## config.mk

```make
export PLATFORM = ihp-sg13g2
export DESIGN_NAME = booth_multiplier_sequencer_flat
export DESIGN_NICKNAME = d
export VERILOG_FILES = /design/src/rtl/booth_multiplier_sequencer_if.sv /design/src/rtl/booth_multiplier_sequencer.sv /design/src/flat_wrapper.sv
export SDC_FILE = /design/constraint.sdc
export NUM_CORES = 1
export LEC_CHECK = 0
export BUFFER_PORTS_ARGS = -buffer_cell sg13g2_buf_2
export CAP_MARGIN = 40
export CORE_MARGIN = 22
export CORE_UTILIZATION = 57
export CTS_CLUSTER_DIAMETER = 50
export DETAILED_ROUTE_END_ITERATION = 8
export PLACE_DENSITY = 0.85
export SLEW_MARGIN = 20
export SYNTH_ARGS = -nofsm -noshare
export SYNTH_HDL_FRONTEND = slang
export SYNTH_SLANG_ARGS = --single-unit
export TNS_END_PERCENT = 10
```

## constraint.sdc

```tcl
create_clock -name clk -period 1.85 [get_ports clk]
set_input_delay 0.0925 -clock clk [delete_from_list [all_inputs] [get_ports clk]]
set_output_delay 0.0925 -clock clk [all_outputs]
set_load 0.05 [all_outputs]
```

## src/rtl/booth_multiplier_sequencer_if.sv

```systemverilog
// Bundles the start/operand/result handshake and the adder/subtracter link of booth_multiplier_sequencer.
// Optional op_count signal appears only when BOOTH_OP_COUNT_EN is defined.
interface booth_multiplier_sequencer_if #(
  parameter int WIDTH = 4
);
  logic                   start;
  logic [WIDTH-1:0]       multiplicand;
  logic [WIDTH-1:0]       multiplier;
  logic                   busy;
  logic                   done;
  logic [2*WIDTH-1:0]     product;
  logic [WIDTH-1:0]       add_a;
  logic [WIDTH-1:0]       add_b;
  logic                   add_s;
  logic [WIDTH-1:0]       add_sum;
  logic                   add_v;
`ifdef BOOTH_OP_COUNT_EN
  logic [$clog2(WIDTH+1)-1:0] op_count;
`endif

  modport master (
    output start, multiplicand, multiplier, add_sum, add_v,
    input  busy, done, product, add_a, add_b, add_s
`ifdef BOOTH_OP_COUNT_EN
    , input op_count
`endif
  );

  modport slave (
    input  start, multiplicand, multiplier, add_sum, add_v,
    output busy, done, product, add_a, add_b, add_s
`ifdef BOOTH_OP_COUNT_EN
    , output op_count
`endif
  );
endinterface

```

## src/rtl/booth_multiplier_sequencer.sv

```systemverilog
// Radix-2 Booth sequential multiplier controller driving an external adder/subtracter.
// Define BOOTH_OP_COUNT_EN to add the op_count output (number of add/sub steps used).
module booth_multiplier_sequencer #(
  parameter int WIDTH = 4
) (
  input  logic                          clk,
  input  logic                          rst,
  booth_multiplier_sequencer_if.slave   bus
);
  localparam int CW = $clog2(WIDTH + 1);

  typedef enum logic [1:0] {
    IDLE,
    CALC,
    DONE
  } state_e;

  state_e             state_q, state_d;
  logic [WIDTH-1:0]   a_q, a_d;
  logic [WIDTH-1:0]   q_q, q_d;
  logic [WIDTH-1:0]   m_q, m_d;
  logic               q1_q, q1_d;
  logic [CW-1:0]      cnt_q, cnt_d;
  logic [2*WIDTH-1:0] prod_q, prod_d;
`ifdef BOOTH_OP_COUNT_EN
  logic [CW-1:0]      ops_q, ops_d;
`endif

  logic               useSum;
  logic [WIDTH-1:0]   r;
  logic               sign;

  always_ff @(posedge clk) begin
    if (rst) begin
      state_q <= IDLE;
      a_q     <= '0;
      q_q     <= '0;
      m_q     <= '0;
      q1_q    <= 1'b0;
      cnt_q   <= '0;
      prod_q  <= '0;
`ifdef BOOTH_OP_COUNT_EN
      ops_q   <= '0;
`endif
    end else begin
      state_q <= state_d;
      a_q     <= a_d;
      q_q     <= q_d;
      m_q     <= m_d;
      q1_q    <= q1_d;
      cnt_q   <= cnt_d;
      prod_q  <= prod_d;
`ifdef BOOTH_OP_COUNT_EN
      ops_q   <= ops_d;
`endif
    end
  end

  always_comb begin
    state_d = state_q;
    a_d     = a_q;
    q_d     = q_q;
    m_d     = m_q;
    q1_d    = q1_q;
    cnt_d   = cnt_q;
    prod_d  = prod_q;
`ifdef BOOTH_OP_COUNT_EN
    ops_d   = ops_q;
`endif
    // The sign shifted in comes from the true result, which recovers an overflowed add/sub.
    useSum  = q_q[0] ^ q1_q;
    r       = useSum ? bus.add_sum : a_q;
    sign    = useSum ? (bus.add_sum[WIDTH-1] ^ bus.add_v) : a_q[WIDTH-1];

    unique case (state_q)
      IDLE: begin
        if (bus.start) begin
          state_d = CALC;
          a_d     = '0;
          q_d     = bus.multiplier;
          m_d     = bus.multiplicand;
          q1_d    = 1'b0;
          cnt_d   = '0;
`ifdef BOOTH_OP_COUNT_EN
          ops_d   = '0;
`endif
        end
      end
      CALC: begin
        a_d   = {sign, r[WIDTH-1:1]};
        q_d   = {r[0], q_q[WIDTH-1:1]};
        q1_d  = q_q[0];
        cnt_d = cnt_q + 1'b1;
`ifdef BOOTH_OP_COUNT_EN
        if (useSum) ops_d = ops_q + 1'b1;
`endif
        if (cnt_q == CW'(WIDTH - 1)) begin
          state_d = DONE;
          prod_d  = {a_d, q_d};
        end
      end
      DONE:    state_d = IDLE;
      default: state_d = IDLE;
    endcase
  end

  assign bus.busy    = (state_q == CALC);
  assign bus.done    = (state_q == DONE);
  assign bus.product = prod_q;
  assign bus.add_a   = a_q;
  assign bus.add_b   = m_q;
  assign bus.add_s   = q_q[0] & ~q1_q;
`ifdef BOOTH_OP_COUNT_EN
  assign bus.op_count = ops_q;
`endif
endmodule

```

## src/flat_wrapper.sv

```systemverilog
// flat-port wrapper written by rule: the top's interface ports become plain ports
module booth_multiplier_sequencer_flat 
#(
  parameter int WIDTH = 4
)
  (clk, rst, bus_start, bus_multiplicand, bus_multiplier, bus_add_sum, bus_add_v, bus_busy, bus_done, bus_product, bus_add_a, bus_add_b, bus_add_s);
  booth_multiplier_sequencer_if #(.WIDTH(WIDTH)) bus_i ();
  input  logic clk;
  input  logic rst;
  input wire logic [$bits(bus_i.start)-1:0] bus_start;
  input wire logic [$bits(bus_i.multiplicand)-1:0] bus_multiplicand;
  input wire logic [$bits(bus_i.multiplier)-1:0] bus_multiplier;
  input wire logic [$bits(bus_i.add_sum)-1:0] bus_add_sum;
  input wire logic [$bits(bus_i.add_v)-1:0] bus_add_v;
  output wire logic [$bits(bus_i.busy)-1:0] bus_busy;
  output wire logic [$bits(bus_i.done)-1:0] bus_done;
  output wire logic [$bits(bus_i.product)-1:0] bus_product;
  output wire logic [$bits(bus_i.add_a)-1:0] bus_add_a;
  output wire logic [$bits(bus_i.add_b)-1:0] bus_add_b;
  output wire logic [$bits(bus_i.add_s)-1:0] bus_add_s;
  assign bus_i.start = bus_start;
  assign bus_i.multiplicand = bus_multiplicand;
  assign bus_i.multiplier = bus_multiplier;
  assign bus_i.add_sum = bus_add_sum;
  assign bus_i.add_v = bus_add_v;
  assign bus_busy = bus_i.busy;
  assign bus_done = bus_i.done;
  assign bus_product = bus_i.product;
  assign bus_add_a = bus_i.add_a;
  assign bus_add_b = bus_i.add_b;
  assign bus_add_s = bus_i.add_s;
  booth_multiplier_sequencer #(.WIDTH(WIDTH)) u_core (.clk(clk), .rst(rst), .bus(bus_i));
endmodule
```

==> metrics, run 1 <==
Chip Height 108 um; Post-Synthesis Mean Instance Area between 15 and 20 um^2; Total GRT Usage 5.50%; Seq/Total Area, Yosys 54.6%; cells on worst reg2reg path 5; pre-CTS setup slack 0.704 ns; Cell Area, Synth around 2300 um^2; cell depth of the worst setup path 5; synth cell count leaders dfrbpq_1 (26), nor2_1 (25), nand2_1 (14), a21oi_1 (11), a22oi_1 (8); grt total ovfl 0; Layout Nets between 200 and 250; IO Port Bufs 34; WL/cell approximately 21 um; GPL Wtd Cong 0.490; Initial Util between 60% and 70%; Clk Latency, worst-skew pair around 0.2 ns; CTS Buffer Depth 2; MaxCap Viol Count 0; vias in the first global route approximately 1100; number of fill cells between 150 and 200; setup_tns 0 ns; critical path launch point u_core.state_q[0]; Final setup viols 0; io pins 35; DP HPWL between 3000 and 4000 um; dominant cell type by area after synthesis dfrbpq_1; worst reg-to-reg setup slack 0.69 ns; outcome finished, final reports clean; CP Launch Type register; Hold Vio Cnt, Final 0; row cnt 16; Routed Antenna Nets 0; Post-CTS Resized 0; slowest stage delay, CP between 0.2 and 0.3 ns; Max IR drop VDD 0.00487 V; Clk pin slew, worst setup/hold paths approximately 0.080 ns; RR Endpoint u_core.q_q[0]; crit path DAT 1.26 ns; DIE AREA 11700 um^2; final period utilization 62.7%; routed vias/inst ~5.2; relative slew slack around 90%; Worst Slack Setup Final ~0.69 ns; Worst setup endpoint u_core.q_q[0]; Final min period 1.16 ns; crit-path max FO 8; diodes inserted 0; number of synthesized register bits 26; crit-path leading delay family buffers and inverters; f_max about 860 MHz; core area 3860 um^2; number of buffers created by CTS 5; combinational family with the most area after synthesis simple AND/OR/NAND/NOR gates; area delta synth->final 22.8%; RR Startpoint u_core.state_q[0]; Critical-path top delay cell o21ai_1; quantity of hold-fixing buffers added after cts 0; first-pass GRT wire length roughly 6800 um; Cell Chain, Critical Path buf_1, o21ai_1, buf_1, nor2b_1, nor3_1; power density cells 371 nW/um^2; post-route DRC violation count 0; Tapcell Cnt 0; max-fanout violation count 0; Synth Instances 135; Most Frequent Cell on Critical Path buf_1; top cells by area, synth dfrbpq_1 (55%), nor2_1 (7.8%), nand2_1 (4.4%), a21oi_1 (4.3%), a22oi_1 (3.7%); largest net degree at the start of global routing 9; RSZ-0062 raised after global routing false; DRT Pass-1 Iters 4; initial antenna violation count 0; area share of the largest cell type after synthesis a little over half; CP Buf/Inv Count 2; xor/xnor share of the synthesized area under 10%; synth warn 1; root buffer cell buf_2; Post-CTS Setup Inserts 0; Setup CP Type reg -> reg; Worst Hold Class in -> reg; via count ~1000; complex-gate fraction of the synthesized area 10.4%; worst hold stages 3; post-synthesis mux area share ~5.0%; skew final 0.00600 ns; final wirelength roughly 4300 um; clock sink count 26; most common cell in the netlist dfrbpq_1; Slew @ Worst Pin 0.313 ns; Crit. End Element register; Slew Viols, Final 0; Die W 108 um; CTS tree built; fraction of layout cells with a size suffix above 1 a little over a quarter; Worst Path Required slightly below 2 ns; initial DRC count 52; Top FF cell, synth dfrbpq_1; P_leak between 70 and 80 nW; H-tree Lvls 2; Yosys cell types 26; simple-gate share of the synthesized area 23.7%
## report_power, final
part           total [W]  internal [W]  switching, W
Sequential      0.000784      0.000775    0.00000935
Combinational   0.000111     0.0000442     0.0000663
Clock           0.000169     0.0000577      0.000111
Total            0.00106      0.000877      0.000187
## cell type report
class                           count  area, um^2  area share, %
Sequential cell                    26        1270           44.5
Timing Repair Buffer               41         361           12.6
Clock buffer                        5        45.4           1.58
Multi-Input combinational cell     95         942           32.9
Inverter                            7        43.5           1.52
Clock inverter                      2        10.9          0.380
Tie cell                           26         189           6.59
## registers in the layout, indices dropped and copies added (netlist names)
signal / cells
u_core.bus.add_a: 4
u_core.bus.add_b: 4
u_core.cnt_q: 3
u_core.q1_q: 1
u_core.q_q: 4
u_core.state_q: 2
u_core.bus.product: 8
## tightest hold or removal path, delay by kind of cell
| family | cells | cell delay (ns) |
|---|---|---|
| AO/OA/AOI/OAI | 1 | 0.05 |
| buffers and inverters | 1 | 0.06 |
| AND/OR/NAND/NOR | 1 | 0.03 |
## cell families after synthesis
group           after synthesis
compound gates               24
xor+xnor                      2
mux                           6
simple gates                 63
buf+inv                      13
other cells                   1
flops                        26
## layer usage
layer	global-route usage [%]	share of wire [%]	wire, um	up-vias
Metal5	0	0	0	-
Metal4	0	1.1	46	0
Metal3	7.38	40	1690	11
Metal2	15.7	59	2530	451
Metal1	-	-	-	580
## placed cells by master (no fill, tap or decap), drive strengths merged, types with 2 or more instances in the layout
cell	synthesis	final
nand2	14	14
nor2b	3	3
buf	6	46
nor3	8	8
nand2b	6	6
nor2	27	27
inv	7	9
tiehi	1	26
a22oi	8	8
o21ai	3	3
nand3b	2	2
xor2	2	2
a21oi	12	12
dfrbpq	26	26
mux2	6	6
## how the worst min path moves through the flow
stage / start / to
2_1_floorplan: bus_multiplicand[1] / u_core.bus.add_b[1]
3_3_place_gp: bus_multiplicand[1] / u_core.bus.add_b[1]
3_5_place_dp: bus_multiplicand[3] / u_core.bus.add_b[3]
4_1_cts: bus_multiplicand[2] / u_core.bus.add_b[2]
5_1_grt: bus_multiplicand[1] / u_core.bus.add_b[1]
6_report: bus_multiplicand[2] / u_core.bus.add_b[2]
## through the flow
stage,utilization (%),hold WS (ns),instance area (um^2),instances,total power (W)
2_1_floorplan,-,0.196,2510,160,0.000877
3_3_place_gp,72.7,0.264,2810,195,0.000906
3_5_place_dp,72.7,0.274,2810,195,0.000910
4_1_cts,74.2,0.0528,2860,202,0.00107
5_1_grt,74.2,0.0378,2860,202,0.00110
6_report,74.2,0.0563,2860,202,0.00106
(Power assumes the default switching activity.)
==> run 2: changes to the inputs <==
--- a/config.mk
+++ b/config.mk
@@ -7,11 +7,12 @@
 export LEC_CHECK = 0
 export BUFFER_PORTS_ARGS = -buffer_cell sg13g2_buf_2
 export CAP_MARGIN = 40
+export CORE_ASPECT_RATIO = 1.1
 export CORE_MARGIN = 22
-export CORE_UTILIZATION = 57
+export CORE_UTILIZATION = 53
 export CTS_CLUSTER_DIAMETER = 50
 export DETAILED_ROUTE_END_ITERATION = 8
-export PLACE_DENSITY = 0.85
+export PLACE_DENSITY = 0.8
 export SLEW_MARGIN = 20
 export SYNTH_ARGS = -nofsm -noshare
 export SYNTH_HDL_FRONTEND = slang
==> constraint.sdc (replaced) <==
create_clock -name clk -period 1.1 [get_ports clk]
set_input_delay 0.055 -clock clk [delete_from_list [all_inputs] [get_ports clk]]
set_output_delay 0.055 -clock clk [all_outputs]
set_load 0.05 [all_outputs]
==> run 2 against run 1 <==
Effect of this change: wire length rose by 4.0%; critical path depth fell by 1; global-route usage decreased by 0.13 points; via count is 4.6% higher; power up 70%; non-clock buffer count up 5; die area grew 4.5%; combinational power rose by 76%; clock skew up 0.0054 ns; flip-flop and latch count is the same; design area increased by 2.5%; largest power group unchanged.
==> metrics, run 2 (synthesis gave the netlist of run 1 again) <==
Layout Nets about 220; Tapcell Cnt 0; vias in the first global route around 1100; fraction of layout cells with a size suffix above 1 26.1%; crit-path max FO 5; Max IR drop VDD 0.00874 V; WL/cell around 21 um; Hold Startpoint bus_multiplicand[2]; Worst Path Required 1.20 ns; max FFs per register 8; Worst Slack Setup Final 0.0864 ns; Slew Viols, Final 0; most frequent cells in the layout buf_2 (40), dfrbpq_1 (26), tiehi (26); CTS tree built; commonest non-fill, non-tap cell in the layout buf_2; outcome finished, final reports clean; Die W between 100 and 150 um; H-tree Lvls 2; Chip Height 114 um; Initial Util between 50% and 60%; Placed Instances 198; RSZ-0062 raised after global routing false; P_leak 95.9 nW; IO Port Bufs 34; relative slew slack between 80% and 90%; io pins 35; GPL Wtd Cong between 0.5 and 0.6; routed vias/inst between 5 and 6; Worst Hold Class in -> reg; first-pass GRT wire length ~6900 um; Total GRT Usage 5.37%; clock sink count 26; RR Startpoint u_core.q_q[0]; MaxCap Viol Count 0; Final min period 1.01 ns; f_max just under 1000 MHz; DP HPWL 3660 um; CTS Buffer Depth 2; Routed Antenna Nets 0; final period utilization 92.1%; diodes inserted 0; Clk Latency, worst-skew pair 0.21 ns; Setup CP Type reg -> reg; area delta synth->final 25.8%; Crit. End Element register; row cnt 18; Clk pin slew, worst setup/hold paths around 0.080 ns; root buffer cell buf_2; power density cells 615 nW/um^2; DIE AREA 12200 um^2; grt total ovfl 0; DRT Pass-1 Iters 4; initial DRC count between 80 and 90; critical path launch point u_core.q_q[0]; initial antenna violation count 0; skew final 0.0114 ns; pre-CTS setup slack approximately 0.10 ns; final wirelength 4440 um; Slew @ Worst Pin approximately 0.35 ns; number of buffers created by CTS 5; hold slack 0.00808 ns; Final setup viols 0; Non-Filler Instances 207; max-fanout violation count 0; largest net degree at the start of global routing 9; via count about 1100; core area about 4300 um^2; CP Launch Type register; crit path DAT about 1.1 ns; setup_tns 0 ns; post-route DRC violation count 0; Hold Vio Cnt, Final 0
[run 2: power breakdown]
group          switching, W  internal [W]
registers         0.0000162       0.00130
clock network      0.000196     0.0000970
logic              0.000112     0.0000829
[run 2: layer usage]
metal,wire length (um),vias up,share of wire [%],global-route usage [%]
Metal5,3,-,0.068,0
Metal4,110,2,2.5,0
Metal3,1720,26,39,7.38
Metal2,2610,470,59,15.1
Metal1,-,592,-,-
[run 2: cell type report]
| cell class | instances | area (um^2) |
|---|---|---|
| sequential | 26 | 1270 |
| inverter | 7 | 43.5 |
| clock inverter | 2 | 10.9 |
| fill | 220 | 1340 |
| clock buffer | 5 | 45.4 |
| tie | 26 | 189 |
| timing repair buffer | 46 | 432 |
| multi-input combinational | 95 | 942 |
[run 2: repair_timing]
item,4_1_cts,5_1_grt
setup buffers,0,0
gates resized for setup,0,0
setup endpoints to repair,0,0
hold buffers,0,2
endpoints found under the hold margin,0,3
[run 2: path summary, 6_finish.rpt]
path	to	slack (ns)	cells after the start
min	u_core.bus.add_b[2]	0.008	3
max reg2reg	u_core.bus.add_a[0]	0.09	4
min reg2reg	u_core.bus.product[0]	0.31	2
max	u_core.bus.add_a[0]	0.09	4
[run 2: per-stage QoR]
stage / util (%) / power [W] / cell area, um^2
2_1_floorplan: - / 0.00147 / 2510
3_3_place_gp: 66.5 / 0.00153 / 2850
3_5_place_dp: 66.5 / 0.00154 / 2850
4_1_cts: 67.9 / 0.00181 / 2900
5_1_grt: 68.6 / 0.00186 / 2940
6_report: 68.6 / 0.00181 / 2940
[run 2: worst max-delay path, cell delays in order (launching register included)]
cell and delay (ns):
dfrbpq_1 0.23, xor2_1 0.28, mux2_2 0.25, a22oi_1 0.09
nor2_1 0.05
==> run 3: changes to the inputs <==
==> constraint.sdc (replaced) <==
create_clock -name clk -period 1 [get_ports clk]
set_input_delay 0.05 -clock clk [delete_from_list [all_inputs] [get_ports clk]]
set_output_delay 0.05 -clock clk [all_outputs]
set_load 0.05 [all_outputs]
==> run 3 against run 2 <==
Effect of this change: worst setup slack lost 0.039 ns; critical path depth increased by 1; combinational power rose by 16%; first-iteration DRC count decreased by 26%; final cell count rose by 2.4%; maximum frequency is 6.4% higher; global-route usage is 0.31 points higher; clock skew is 0.0028 ns lower; count of clock-buffer cells in the layout did not move; power rose by 10%; utilization is 1.2 points higher; register-to-register slack worse by 0.04 ns; critical path type unchanged; largest cell class unchanged.
==> metrics, run 3 (synthesis gave the netlist of run 1 again) <==
vias in the first global route 1116; Hold Vio Cnt, Final 0; Hold Startpoint rst; CTS tree built; Clk pin slew, worst setup/hold paths 0.08 ns; crit-path leading delay family flip-flops; skew final approximately 0.0086 ns; power density cells ~670 nW/um^2; DRT Pass-1 Iters 4; Die W 107 um; outcome finished, final reports clean; Initial Util roughly 55%; Slew @ Worst Pin roughly 0.23 ns; CTS Buffer Depth 2; core area roughly 4300 um^2; MaxCap Viol Count 0; Setup CP Type reg -> reg; Routed Antenna Nets 0; GPL Wtd Cong about 0.53; diodes inserted 0; Max IR drop VDD about 0.0035 V; Total GRT Usage 5.68%; Hold EP u_core.bus.product[0]; RSZ-0062 raised after global routing false; DIE AREA between 10000 and 15000 um^2; post-route DRC violation count 0; Clk pwr share 15.8%; Tapcell Cnt 0; Critical-path top delay cell dfrbpq_2; CP Launch Type register; IO Port Bufs 34; root buffer cell buf_2; first-pass GRT wire length 7260 um; Comb pwr share about 11%; clock sink count 26; io pins 35; design area approximately 3000 um^2; cells on worst reg2reg path 5; Final min period about 0.95 ns; Worst Slack Setup Final between 0.04 and 0.05 ns; DP HPWL about 3800 um; Multi-input gate area approximately 950 um^2; relative slew slack approximately nine tenths; crit-path max FO 5; RR Startpoint u_core.q_q[0]; slowest stage delay, CP 0.22 ns; H-tree Lvls 2; WL/cell 22.5 um; largest net degree at the start of global routing 9; Final setup viols 0; Net Sw Power roughly 0.00036 W; part of the power in registers 72.8%; initial DRC count 64; Cell Chain, Critical Path xor2_1, buf_8, mux2_2, a22oi_1, nor2_1; routed vias/inst about 5.5; Reg area around 1300 um^2; Chip Height 114 um; final wirelength 4770 um; crit path DAT 1.04 ns; max FFs per register 8; area delta synth->final 28.1%; f_max ~1000 MHz; fraction of layout cells with a size suffix above 1 a little over a quarter; most frequent cells in the layout buf_2 (40), tiehi (26), nor2_1 (25); Pint 0.00164 W; CP Buf/Inv Count 1; hold slack between 0.02 and 0.025 ns; grt total ovfl 0; final period utilization around 95%; Layout Nets around 230; Sw Ratio between 10% and 20%; worst reg-to-reg setup slack between 0.04 and 0.05 ns; number of fill cells 221; setup_tns 0 ns; Crit. End Element register; RR Endpoint u_core.bus.add_a[1]; max-fanout violation count 0; via count roughly 1200; Worst Hold Class in -> reg; commonest non-fill, non-tap cell in the layout buf_2; worst hold stages 2; post-place instance area between 2000 and 3000 um^2; Clk Latency, worst-skew pair 0.20 ns; Slew Viols, Final 0; Worst Path Required 1.09 ns; row cnt 18; initial antenna violation count 0; P_leak 93.9 nW; pre-CTS setup slack -0.00825 ns; number of buffers created by CTS 5
## run 3: metrics by stage
step	util, %	std cells	total power [W]
floorplan	-	160	0.00162
global placement	66.5	200	0.00168
detailed placement	66.5	200	0.00169
CTS	68.3	208	0.00200
global route	69.8	212	0.00206
finish	69.8	212	0.00199
## run 3: power groups by stage
stage               sequential (W)  combinational (W)  clock (W)
CTS                        0.00145           0.000220   0.000332
global placement           0.00148           0.000202          0
global route               0.00145           0.000245   0.000368
detailed placement         0.00148           0.000209          0
floorplan                  0.00150           0.000124          0
finish                     0.00145           0.000226   0.000315
## run 3: layer usage
layer / global-route usage (%) / part of all wire [%] / wire length [um] / up-vias
Metal1: - / - / - / 599
Metal2: 15.6 / 57 / 2700 / 529
Metal3: 8.08 / 40 / 1890 / 34
Metal4: 0 / 3.6 / 172 / 0
Metal5: 0 / 0 / 0 / -
## run 3: worst max path at each step
stage,startpoint,endpoint,slack (ns),cells after the start
2_1_floorplan,u_core.q_q[0],u_core.bus.add_a[2],0.10,4
4_1_cts,u_core.cnt_q[1],u_core.bus.product[4],-0.006,5
3_3_place_gp,u_core.cnt_q[1],u_core.bus.product[5],0.04,5
5_1_grt,u_core.cnt_q[1],u_core.bus.product[4],0.01,5
6_report,u_core.q_q[0],u_core.bus.add_a[1],0.05,5
3_5_place_dp,u_core.q_q[0],u_core.bus.add_a[1],-0.008,4
## run 3: layout make-up
| cell class | count | area share, % |
|---|---|---|
| clock inverters | 2 | 0.364 |
| repair buffers | 51 | 15.9 |
| clock buffers | 5 | 1.52 |
| multi-input cells | 95 | 31.7 |
| inverters | 7 | 1.46 |
| flip-flops and latches | 26 | 42.7 |
| tie cells | 26 | 6.31 |
## run 3: worst reg2reg max path, stage by stage (launching register included)
cell	delay (ns)
dfrbpq_2	0.22
xor2_1	0.16
buf_8	0.12
mux2_2	0.18
a22oi_1	0.10
nor2_1	0.06
## run 3: timing repair
item,in CTS,in global routing
hold endpoints to repair,0,1
gates resized for setup,0,4
hold buffers,0,1
setup endpoints to repair,3,11
pin swaps,0,3
setup buffers,1,3
